==> config.mk <==
export PLATFORM = ihp-sg13g2
export DESIGN_NAME = fire_scheduler
export DESIGN_NICKNAME = d
export VERILOG_FILES = /design/src/rtl/fire_scheduler.sv
export SDC_FILE = /design/constraint.sdc
export NUM_CORES = 1
export LEC_CHECK = 0
export BUFFER_PORTS_ARGS = -buffer_cell sg13g2_buf_2
export CAP_MARGIN = 20
export CORE_MARGIN = 20
export CORE_UTILIZATION = 55
export CTS_CLUSTER_DIAMETER = 120
export DETAILED_ROUTE_END_ITERATION = 8
export MAX_ROUTING_LAYER = Metal4
export PLACE_DENSITY = 0.76
export SLEW_MARGIN = 5
export SYNTH_ARGS = -nofsm -noshare
export SYNTH_HDL_FRONTEND = slang
export SYNTH_SLANG_ARGS = --single-unit
==> constraint.sdc <==
create_clock -name clk -period 2.4 [get_ports clk]
set_input_delay 0 -clock clk [delete_from_list [all_inputs] [get_ports clk]]
set_output_delay 0 -clock clk [all_outputs]
set_load 0.02 [all_outputs]
==> src/rtl/fire_scheduler.sv <==
// fire_scheduler: double-buffered activity bitfield with priority-ordered drain.
//
// Producers mark indices in an accumulate bank during a timestep. A swap moves the
// accumulate bank into a drain bank. The drain bank is then emitted one index per
// cycle over a valid/ready handshake, lowest or highest index first. A one-cycle
// done pulse follows the end of every drain epoch, including an empty one.
//
// Parameters:
//   WIDTH     number of tracked indices (>= 2, any value)
//   LSB_FIRST 1: lowest set index first, 0: highest set index first
//   IDX_W     derived index width, not meant to be overridden
//
// Ports:
//   clk          rising-edge clock
//   reset_n      asynchronous active-low reset
//   set_valid    mark set_idx in the accumulate bank this cycle
//   set_idx      index to mark; values >= WIDTH are ignored
//   swap         request to move the accumulate bank into the drain bank
//   swap_ready   high in IDLE, when a swap is accepted
//   flush        synchronous clear of both banks; overrides everything else
//   out_valid    out_idx holds a pending drain index
//   out_idx      index on offer, 0 when out_valid is low
//   out_ready    consumer accepts out_idx
//   done         one-cycle pulse after a drain epoch finishes
//   busy         high while draining
//   pending_cnt  set bits left in the drain bank (only with FIRE_SCHED_COUNT_EN)
//
// Optional feature: define FIRE_SCHED_COUNT_EN to add the pending_cnt output.

module fire_scheduler #(
  parameter int unsigned  WIDTH     = 16,
  parameter int unsigned  LSB_FIRST = 1,
  localparam int unsigned IDX_W     = (WIDTH > 1) ? $clog2(WIDTH) : 1
) (
  input  logic             clk,
  input  logic             reset_n,
  input  logic             set_valid,
  input  logic [IDX_W-1:0] set_idx,
  input  logic             swap,
  output logic             swap_ready,
  input  logic             flush,
  output logic             out_valid,
  output logic [IDX_W-1:0] out_idx,
  input  logic             out_ready,
  output logic             done,
  output logic             busy
`ifdef FIRE_SCHED_COUNT_EN
  ,
  output logic [IDX_W:0]   pending_cnt
`endif
);

  typedef enum logic [0:0] {
    StIdle,
    StDrain
  } state_e;

  state_e             state_q, state_d;
  logic [WIDTH-1:0]   acc_q, acc_d;
  logic [WIDTH-1:0]   drain_q, drain_d;
  logic               done_q, done_d;

  logic [WIDTH-1:0]   set_vec;
  logic [WIDTH-1:0]   clr_vec;
  logic [IDX_W-1:0]   enc_idx;

  // One-hot of the incoming set; indices >= WIDTH match no bit and drop out here.
  always_comb begin
    set_vec = '0;
    for (int unsigned i = 0; i < WIDTH; i++) begin
      set_vec[i] = set_valid && (set_idx == IDX_W'(i));
    end
  end

  // Priority encode of the registered drain bank. The last match in loop order
  // wins, so the loop direction selects which end of the bank has priority.
  always_comb begin
    enc_idx = '0;
    if (LSB_FIRST != 0) begin
      for (int i = int'(WIDTH) - 1; i >= 0; i--) begin
        if (drain_q[i]) enc_idx = IDX_W'(i);
      end
    end else begin
      for (int i = 0; i < int'(WIDTH); i++) begin
        if (drain_q[i]) enc_idx = IDX_W'(i);
      end
    end
  end

  always_comb begin
    clr_vec = '0;
    for (int unsigned i = 0; i < WIDTH; i++) begin
      clr_vec[i] = (enc_idx == IDX_W'(i));
    end
  end

`ifdef FIRE_SCHED_COUNT_EN
  logic [IDX_W:0] cnt_q, cnt_d;

  function automatic logic [IDX_W:0] popcnt(input logic [WIDTH-1:0] v);
    logic [IDX_W:0] c;
    c = '0;
    for (int unsigned i = 0; i < WIDTH; i++) begin
      c = c + {{IDX_W{1'b0}}, v[i]};
    end
    return c;
  endfunction
`endif

  always_comb begin
    acc_d   = acc_q | set_vec;
    drain_d = drain_q;
    state_d = state_q;
    done_d  = 1'b0;
`ifdef FIRE_SCHED_COUNT_EN
    cnt_d   = cnt_q;
`endif
    if (flush) begin
      acc_d   = '0;
      drain_d = '0;
      state_d = StIdle;
`ifdef FIRE_SCHED_COUNT_EN
      cnt_d   = '0;
`endif
    end else begin
      unique case (state_q)
        StIdle: begin
          if (swap) begin
            // A set arriving in the swap cycle belongs to the epoch being closed.
            drain_d = acc_q | set_vec;
            acc_d   = '0;
`ifdef FIRE_SCHED_COUNT_EN
            cnt_d   = popcnt(drain_d);
`endif
            if (|drain_d) begin
              state_d = StDrain;
            end else begin
              done_d = 1'b1;
            end
          end
        end
        StDrain: begin
          // Swap is ignored here; new sets only reach the accumulate bank.
          if (out_ready) begin
            drain_d = drain_q & ~clr_vec;
`ifdef FIRE_SCHED_COUNT_EN
            cnt_d   = cnt_q - (IDX_W + 1)'(1);
`endif
            if (drain_d == '0) begin
              state_d = StIdle;
              done_d  = 1'b1;
            end
          end
        end
        default: begin
          state_d = StIdle;
        end
      endcase
    end
  end

  always_ff @(posedge clk or negedge reset_n) begin
    if (!reset_n) begin
      state_q <= StIdle;
      acc_q   <= '0;
      drain_q <= '0;
      done_q  <= 1'b0;
    end else begin
      state_q <= state_d;
      acc_q   <= acc_d;
      drain_q <= drain_d;
      done_q  <= done_d;
    end
  end

`ifdef FIRE_SCHED_COUNT_EN
  always_ff @(posedge clk or negedge reset_n) begin
    if (!reset_n) begin
      cnt_q <= '0;
    end else begin
      cnt_q <= cnt_d;
    end
  end

  assign pending_cnt = cnt_q;
`endif

  assign out_valid  = (state_q == StDrain);
  assign out_idx    = out_valid ? enc_idx : '0;
  assign busy       = (state_q == StDrain);
  assign swap_ready = (state_q == StIdle);
  assign done       = done_q;

endmodule

==> results of run 1 <==
[through the flow]
stage	area [sq um]	setup WS, ns
2_1_floorplan	3540	1.08
3_3_place_gp	3710	0.836
3_5_place_dp	3710	0.850
4_1_cts	3930	0.836
5_1_grt	3930	0.709
6_report	3930	0.830
[report_power, final]
part	switching [mW]	internal, mW
Sequential	0.00742	0.781
Clock	0.135	0.145
Combinational	0.0980	0.0528
Total	0.241	0.978
[kinds of logic after synthesis]
family | after synthesis | synth area share [%]
AND/OR/NAND/NOR | 109 | 28.2
buffers and inverters | 17 | 2.97
AO/OA/AOI/OAI | 81 | 21.8
flip-flops | 34 | 47.1
[state kept, by name, indices dropped and copies added, names as in the netlist]
name,cells
acc_q,16
done,1
drain_q,16
busy,1
[metal layers]
metal | part of all wire (%) | track usage (%) | routed length (um) | up-vias
Metal1 | - | - | - | 956
Metal5 | 0 | - | 0 | -
Metal4 | 6.9 | 0 | 485 | 0
Metal3 | 46 | 11.1 | 3220 | 87
Metal2 | 47 | 18.3 | 3310 | 881
[layout by cell type, fill, tap and decap left out, drive strengths merged, types with 3 or more instances in the layout]
cell type | synthesis | layout
and2 | 6 | 6
dlygate4sd3 | 0 | 3
a21oi | 32 | 32
a21o | 6 | 6
dfrbpq | 34 | 34
nand2b | 6 | 6
o21ai | 39 | 39
and3 | 3 | 3
nand3 | 5 | 5
nor4 | 8 | 8
inv | 10 | 16
buf | 7 | 36
nand4 | 8 | 8
nand2 | 12 | 12
nor3 | 5 | 5
nor2 | 38 | 38
or2 | 5 | 5
nor2b | 10 | 10
[worst max-delay path: cells and delay by family, from the launching register on]
family	cells	cell delay, ns
flops	1	0.25
compound gates	2	0.17
simple gates	6	1.02
[area by class of cell]
class                   count  area [sq um]  share of cell area [%]
clock buffers               9           131                    3.33
clock inverters             6          32.7                   0.832
inverters                  10          54.4                    1.39
multi-input cells         190          1770                    45.0
flip-flops and latches     34          1670                    42.4
repair buffers             30           276                    7.02
[worst max-delay path by stage]
stage | end | startpoint
4_1_cts | done$_DFF_PN0_ | drain_q[2]$_DFFE_PN0P_
3_3_place_gp | busy$_DFF_PN0_ | drain_q[2]$_DFFE_PN0P_
2_1_floorplan | busy$_DFF_PN0_ | drain_q[10]$_DFFE_PN0P_
5_1_grt | done$_DFF_PN0_ | drain_q[2]$_DFFE_PN0P_
3_5_place_dp | done$_DFF_PN0_ | drain_q[2]$_DFFE_PN0P_
6_report | done$_DFF_PN0_ | drain_q[2]$_DFFE_PN0P_
==> results.toml, run 1 <==
[sta]
setup_violations = 0
rsz0062_at_grt = "false"
finalCritPeriodShare_pct = 65.4
maxSlewViolCount = 0
hold_viol_final = 0
drv_fanout = 0
fin_setup_tns_ns = 0
fin_worst_hold_slack_ns = 0.126
worst_slew_pin_slew_ns = 0.302
slew_headroom_pct = 88.0
max_freq_mhz = 637
clock_skew_ns = 0.00545
post-route-min-period_ns = 1.57

[detailed_routing]
route.detailed.drc = 0
num_vias = 1924
drtIter0Drc = 84
wl_per_cell_um = 25.2
vias_per_cell = 6.90
drt_wl_total_mm = 7.02
drtPass1Iterations = 4
ant_nets = 0

[cts]
clk_pin_slew_ns = 0.04
cts_buffer_depth = 2
clkSinkCount = 34
cts_root_buf = "buf_4"
postCtsHoldBufs = 3
numCtsBuffers = 9
post_cts_resize_count = 0
cts_tree = "built"
clock_latency_ns = 0.22
postCtsSetupRepairBufs = 0
htree_num_levels = 3

[synth]
ys_seq_area_share_pct = 47.1
ys_types = 24
synth_top_area_share_pct = 47.1
syn_area_per_cell_sq_um = 14.7
synth_nets = 251
synth_most_common_cell = "o21ai_1"
yosys-top-cells-count = "39 x o21ai_1, 36 x nor2_1, 34 x dfrbpq_1"
syn_area_sq_um = 3540
synth_flop_cell = "dfrbpq_1"
yosysTopAreaCell = "dfrbpq_1"
netlist_instances = 241
synth_warnings = 1
yosys-top-cells-area = "dfrbpq_1 47%, o21ai_1 10%, a21oi_1 8.2%"
synth_seq_cells = 34

[die]
core_area_sq_um = 6020
die_area_sq_um = 14400
rows = 20
dieWidth_um = 120
die_h_um = 120
io_pins = 18
taps = 0
initial_core_util_pct = 58.7

[worst_hold_path]
min_from = "out_ready"
min-delay-path-class = "in2reg"
hold_depth = 4
holdPathEnd = "drain_q[14]$_DFFE_PN0P_"

[power]
power_mw = 1.22
p_per_area_nw_per_um2 = 310
p_leak_nw = 150
ir_drop_uv = 3240

[critical_path]
cp_cell_sequence = "nor4_2, nand2_2, nor2_2, nand3_1, a22oi_1, and4_1, nand4_1, o21ai_1"
cp.required_ns = 2.49
arrival_ns = 1.66
rrSetupSlack_ns = 0.83
start_kind = "register"
cp_max_fo = 8
slowest_delay_ns = 0.28
reg2reg_depth = 8
critPathKind = "reg2reg"
worstReg2RegStart = "drain_q[2]$_DFFE_PN0P_"
timing.rr.end = "done$_DFF_PN0_"
cp-end-kind = "register"
critPathSlowestCell = "nor4_2"

[finish]
fin_nets = 285
drive_above_1_share_pct = 11.5
layoutNonFillerInstCount = 279
fin_util_pct = 65.2
fill_cells = 313
antenna-diode-count = 0
area_growth_pct = 11.0

[grt]
grt_pass1_vias = 1884
grt_max_degree = 9
grt_pass1_wl_mm = 11.3
antenna_found_initial = 0
gr-total-overflow = 0
grt_use_total_pct = 9.93

[placement]
numPortBuffers = 17
place.gp.congestion = 0.602
place_hpwl_mm = 5.44
dp_cells = 261

[run]
maxCapViolCount = 0

[status]
status = "finished, final reports clean"
Note: power is estimated with default switching activity, not from simulation.
==> run 2, diff against run 1 <==
--- a/config.mk
+++ b/config.mk
@@ -8,11 +8,11 @@
 export BUFFER_PORTS_ARGS = -buffer_cell sg13g2_buf_2
 export CAP_MARGIN = 20
 export CORE_MARGIN = 20
-export CORE_UTILIZATION = 55
+export CORE_UTILIZATION = 53
 export CTS_CLUSTER_DIAMETER = 120
 export DETAILED_ROUTE_END_ITERATION = 8
 export MAX_ROUTING_LAYER = Metal4
-export PLACE_DENSITY = 0.76
+export PLACE_DENSITY = 0.77
 export SLEW_MARGIN = 5
 export SYNTH_ARGS = -nofsm -noshare
 export SYNTH_HDL_FRONTEND = slang
==> constraint.sdc (replaced) <==
create_clock -name clk -period 1.26 [get_ports clk]
set_input_delay 0 -clock clk [delete_from_list [all_inputs] [get_ports clk]]
set_output_delay 0 -clock clk [all_outputs]
set_load 0.02 [all_outputs]
==> run 2 against run 1 <==
  * The run now ends with negative setup slack unresolved
  * Sequential power increased by 90%
  * Flip-flop and latch count is the same
  * Routed wire length increased by 14%
  * Register-to-register slack lost 0.98 ns
==> results.toml, run 2 (synthesis gave the netlist of run 1 again) <==
[status]
violations = "negative setup slack"
status = "finished, violations left"

[critical_path]
arrival_ns = 1.52
slowest_delay_ns = 0.23
cp-end-kind = "register"
critPathKind = "reg2reg"
critPathSlowestCell = "nor4_2"
cp.required_ns = 1.37
cp_max_fo = 4
critPathMostFrequentCell = "and4_1"
start_kind = "register"
cp_cell_sequence = "nor4_2, buf_1, nand3b_1, nand2_1, nand4_1, a221oi_1, and4_1, and4_1, nor3_1"

[die]
initial_core_util_pct = 57.7
die_h_um = 122
io_pins = 18
core_area_sq_um = 6130
die_area_sq_um = 14800
dieWidth_um = 122
rows = 20
taps = 0

[detailed_routing]
wl_per_cell_um = 22.8
route.detailed.drc = 0
vias_per_cell = 6.32
drtPass1Iterations = 4
num_vias = 2225
drtIter0Drc = 157
ant_nets = 0
drt_wl_total_mm = 8.03

[cts]
htree_num_levels = 3
clk_pin_slew_ns = 0.04
cts_buffer_depth = 2
numCtsBuffers = 9
cts_root_buf = "buf_4"
clock_latency_ns = 0.22
clkSinkCount = 34
cts_tree = "built"

[sta]
maxSlewViolCount = 0
clock_skew_ns = 0.00437
worst_slack_ns = -0.154
setup_violations = 12
worst_slew_pin_slew_ns = 0.384
drv_fanout = 0
post-route-min-period_ns = 1.41
hold_viol_final = 0
rsz0062_at_grt = "true"
fin_setup_tns_ns = -0.615
slew_headroom_pct = 84.7
max_freq_mhz = 707
finalCritPeriodShare_pct = 112

[finish]
drive_above_1_share_pct = 22.4
layout_common_cells = "67 x buf_1, 39 x o21ai_1, 30 x buf_2, 28 x nor2_1, 25 x a21oi_1"
layout.cells.most_common = "buf_1"
area_growth_pct = 31.4
antenna-diode-count = 0
layoutNonFillerInstCount = 352
fin_nets = 358
largestRegisters = "acc_q (16), drain_q (16)"

[worst_hold_path]
min-delay-path-class = "in2reg"

[power]
ir_drop_uv = 5020
p_leak_nw = 124
power_mw = 2.42
p_per_area_nw_per_um2 = 522

[grt]
grt_pass1_vias = 2094
grt_pass1_wl_mm = 12.1
antenna_found_initial = 0
gr-total-overflow = 0
grt_use_total_pct = 10.3
grt_max_degree = 9

[placement]
numPortBuffers = 17
place.gp.congestion = 0.615
dp_cells = 317
place_hpwl_mm = 6.09

[run]
maxCapViolCount = 0
-- run 2: cell count changes in the layout (fill, tap and decap cells not counted), sizes merged --
cell	before	now
buf	36	109
-- run 2: layout make-up --
type | count | area [sq um]
Multi-Input combinational cell | 190 | 1870
Sequential cell | 34 | 1680
Fill cell | 270 | 1480
Timing Repair Buffer | 103 | 878
Clock buffer | 9 | 131
Inverter | 10 | 54.4
Clock inverter | 6 | 32.7
-- run 2: layer usage --
metal / routed length [um] / track usage, %
Metal2: 3980 / 18.2
Metal3: 3430 / 11.8
Metal4: 628 / 0.457
Metal5: 0 / -
-- run 2: metrics by stage --
step / area (sq um) / hold slack, ns / util (%) / worst slack (ns)
after global placement: 4160 / 0.176 / 67.9 / -0.101
after global routing: 4650 / 0.0499 / 75.8 / -0.198
after floorplan: 3550 / 0.0527 / - / -0.00376
after detailed placement: 4160 / 0.174 / 67.9 / -0.145
after CTS: 4430 / -0.0642 / 72.3 / -0.117
final: 4650 / 0.0549 / 75.8 / -0.154
-- run 2: final timing paths --
kind,startpoint,end,slack [ns],depth (start not counted)
worst min register to register,acc_q[13]$_DFF_PN0_,acc_q[13]$_DFF_PN0_,0.32,2
max in group asynchronous,reset_n,drain_q[13]$_DFFE_PN0P_,0.62,3
min in group asynchronous,reset_n,acc_q[7]$_DFF_PN0_,0.34,2
worst max-delay path,drain_q[4]$_DFFE_PN0P_,busy$_DFF_PN0_,-0.15,9
worst min-delay path,swap,drain_q[14]$_DFFE_PN0P_,0.05,4
worst max register to register,drain_q[4]$_DFFE_PN0P_,busy$_DFF_PN0_,-0.15,9
-- run 2: report_power, final --
| part | switching [mW] | internal, mW |
|---|---|---|
| sequential | 0.00951 | 1.49 |
| combinational | 0.230 | 0.167 |
| clock | 0.254 | 0.275 |
| total | 0.493 | 1.93 |
-- run 2: worst max-delay path: cells and delay by family (launching register included) --
kind                   cells  cell delay [ns]
buffers and inverters      1             0.12
AOI/OAI and AO/OA          1             0.11
DFF                        1             0.19
and+or+nand+nor            7             0.89
-- run 2: timing repair --
action,CTS,global route
resized for setup,6,30
pin swaps,8,21
endpoints found under the setup margin,9,17
hold endpoints to repair,4,3
hold buffers,1,2
setup buffers,10,10
==> run 3, diff against run 2 <==
--- a/config.mk
+++ b/config.mk
@@ -13,6 +13,7 @@
 export DETAILED_ROUTE_END_ITERATION = 8
 export MAX_ROUTING_LAYER = Metal4
 export PLACE_DENSITY = 0.77
+export REMOVE_ABC_BUFFERS = 1
 export SLEW_MARGIN = 5
 export SYNTH_ARGS = -nofsm -noshare
 export SYNTH_HDL_FRONTEND = slang
==> run 3 against run 2 <==
  * The flow still finishes with violations (negative setup slack)
  * Final cell count rose by 4.5%
  * Power up 1.3%
  * Largest cell class unchanged
  * Register-to-register slack lost 0.03 ns
  * Worst hold slack improved by 0.055 ns
  * Combinational power is 5.8% higher
  * Clock skew grew 0.0035 ns
  * Sequential share of layout area down 1.3 points
  * Design area grew 3.7%
==> results.toml, run 3 (synthesis gave the netlist of run 1 again) <==
[critical_path]
rrSetupSlack_ns = -0.18
cp-end-kind = "register"
cp.required_ns = 1.36
critPathKind = "reg2reg"
crit_buf_inv = 1
cp_cell_sequence = "nor2b_1, o21ai_1, and3_1, o21ai_1, buf_1, nor2_1, a21oi_1, o21ai_1, o21ai_1"
start_kind = "register"
cp_max_fo = 5
slowest_delay_ns = 0.26
arrival_ns = 1.54
reg2reg_depth = 9
worstReg2RegStart = "drain_q[14]$_DFFE_PN0P_"
crit_family = "compound AO/OA/AOI/OAI gates"
critPathMostFrequentCell = "o21ai_1"
timing.rr.end = "drain_q[8]$_DFFE_PN0P_"
critPathSlowestCell = "dfrbpq_1"
startpoint = "drain_q[14]$_DFFE_PN0P_"

[cts]
cts_buffer_depth = 2
cts_tree = "built"
clock_latency_ns = 0.22
cts_root_buf = "buf_4"
numCtsBuffers = 9
clkSinkCount = 34
clk_pin_slew_ns = 0.04
htree_num_levels = 3

[die]
die_area_sq_um = 14800
initial_core_util_pct = 57.7
taps = 0
io_pins = 18
dieWidth_um = 122
die_h_um = 122
rows = 20
core_area_sq_um = 6130

[power]
p_per_area_nw_per_um2 = 509
p_leak_nw = 115
ir_drop_uv = 4350

[sta]
max_freq_mhz = 692
slew_headroom_pct = 87.2
rsz0062_at_grt = "true"
worst_slew_pin_slew_ns = 0.322
hold_viol_final = 0
setup_violations = 14
clock_skew_ns = 0.00782
maxSlewViolCount = 0
fin_worst_hold_slack_ns = 0.110
finalCritPeriodShare_pct = 115
worst_slack_ns = -0.184
post-route-min-period_ns = 1.44
drv_fanout = 0

[grt]
grt_pass1_vias = 2205
grt_max_degree = 9
gr-total-overflow = 0
antenna_found_initial = 0
grt_pass1_wl_mm = 13.4
grt_use_total_pct = 11.5

[detailed_routing]
drtIter0Drc = 220
drt_wl_total_mm = 8.96
ant_nets = 0
wl_per_cell_um = 24.3
drtPass1Iterations = 5
num_vias = 2337
route.detailed.drc = 0
vias_per_cell = 6.35

[placement]
place_hpwl_mm = 6.19
place_ws_ns = -0.192
place.gp.congestion = 0.600
numPortBuffers = 17

[worst_hold_path]
min_from = "out_ready"
min-delay-path-class = "in2reg"
holdPathEnd = "drain_q[14]$_DFFE_PN0P_"
hold_depth = 4

[finish]
area_growth_pct = 36.3
drive_above_1_share_pct = 23.1
largestRegisters = "acc_q (16), drain_q (16)"
layout_common_cells = "82 x buf_1, 39 x o21ai_1, 29 x nor2_1, 29 x buf_2, 25 x a21oi_1"
layout.cells.most_common = "buf_1"
antenna-diode-count = 0
fin_nets = 374

[run]
maxCapViolCount = 0

[status]
status = "finished, violations left"
violations = "negative setup slack"
run 3: worst register-to-register path, stage by stage, from the launching register on:
cell and delay, ns:
dfrbpq_1 0.26, nor2b_1 0.07, o21ai_1 0.15, and3_1 0.16
o21ai_1 0.15, buf_1 0.11, nor2_1 0.15, a21oi_1 0.11
o21ai_1 0.11, o21ai_1 0.06
run 3: final cells by class:
class,count,area (sq um)
multi-input combinational,190,1900
sequential,34,1690
fill,263,1310
timing repair buffer,119,1020
clock buffer,9,131
inverter,10,54.4
clock inverter,6,32.7
run 3: through the flow:
step	TNS (ns)	instance area, sq um	instances	power (mW)	utilization (%)
finish	-1.22	4820	368	2.46	78.6
global route	-2.48	4820	368	2.54	78.6
detailed placement	-0.949	4220	327	1.85	68.8
floorplan	-1.68	3490	234	1.69	-
CTS	-0.149	4710	364	2.43	76.8
global placement	-0.820	4220	327	1.85	68.8
run 3: where the power goes:
part | total [mW] | internal (mW) | switching [mW]
logic | 0.419 | 0.181 | 0.238
registers | 1.50 | 1.49 | 0.0119
clock network | 0.536 | 0.276 | 0.260
total | 2.46 | 1.95 | 0.510
run 3: worst max path at each step:
stage / end / slack (ns) / depth (start not counted)
finish: drain_q[8]$_DFFE_PN0P_ / -0.18 / 9
floorplan: drain_q[15]$_DFFE_PN0P_ / -0.14 / 6
CTS: done$_DFF_PN0_ / -0.06 / 10
detailed placement: busy$_DFF_PN0_ / -0.19 / 8
global route: drain_q[8]$_DFFE_PN0P_ / -0.26 / 9
global placement: busy$_DFF_PN0_ / -0.16 / 8
run 3: what timing repair did:
item,in CTS,in global routing
setup endpoints to repair,15,19
endpoints found under the hold margin,4,0
hold buffers,3,0
gates resized for setup,31,19
setup buffers,23,13
pin swaps,19,23
run 3: per-layer routing:
metal / share of wire, % / wire length (um) / global-route usage, %
Metal4: 11 / 948 / 0.881
Metal5: 0 / 0 / -
Metal3: 41 / 3660 / 11.8
Metal2: 49 / 4350 / 21.7
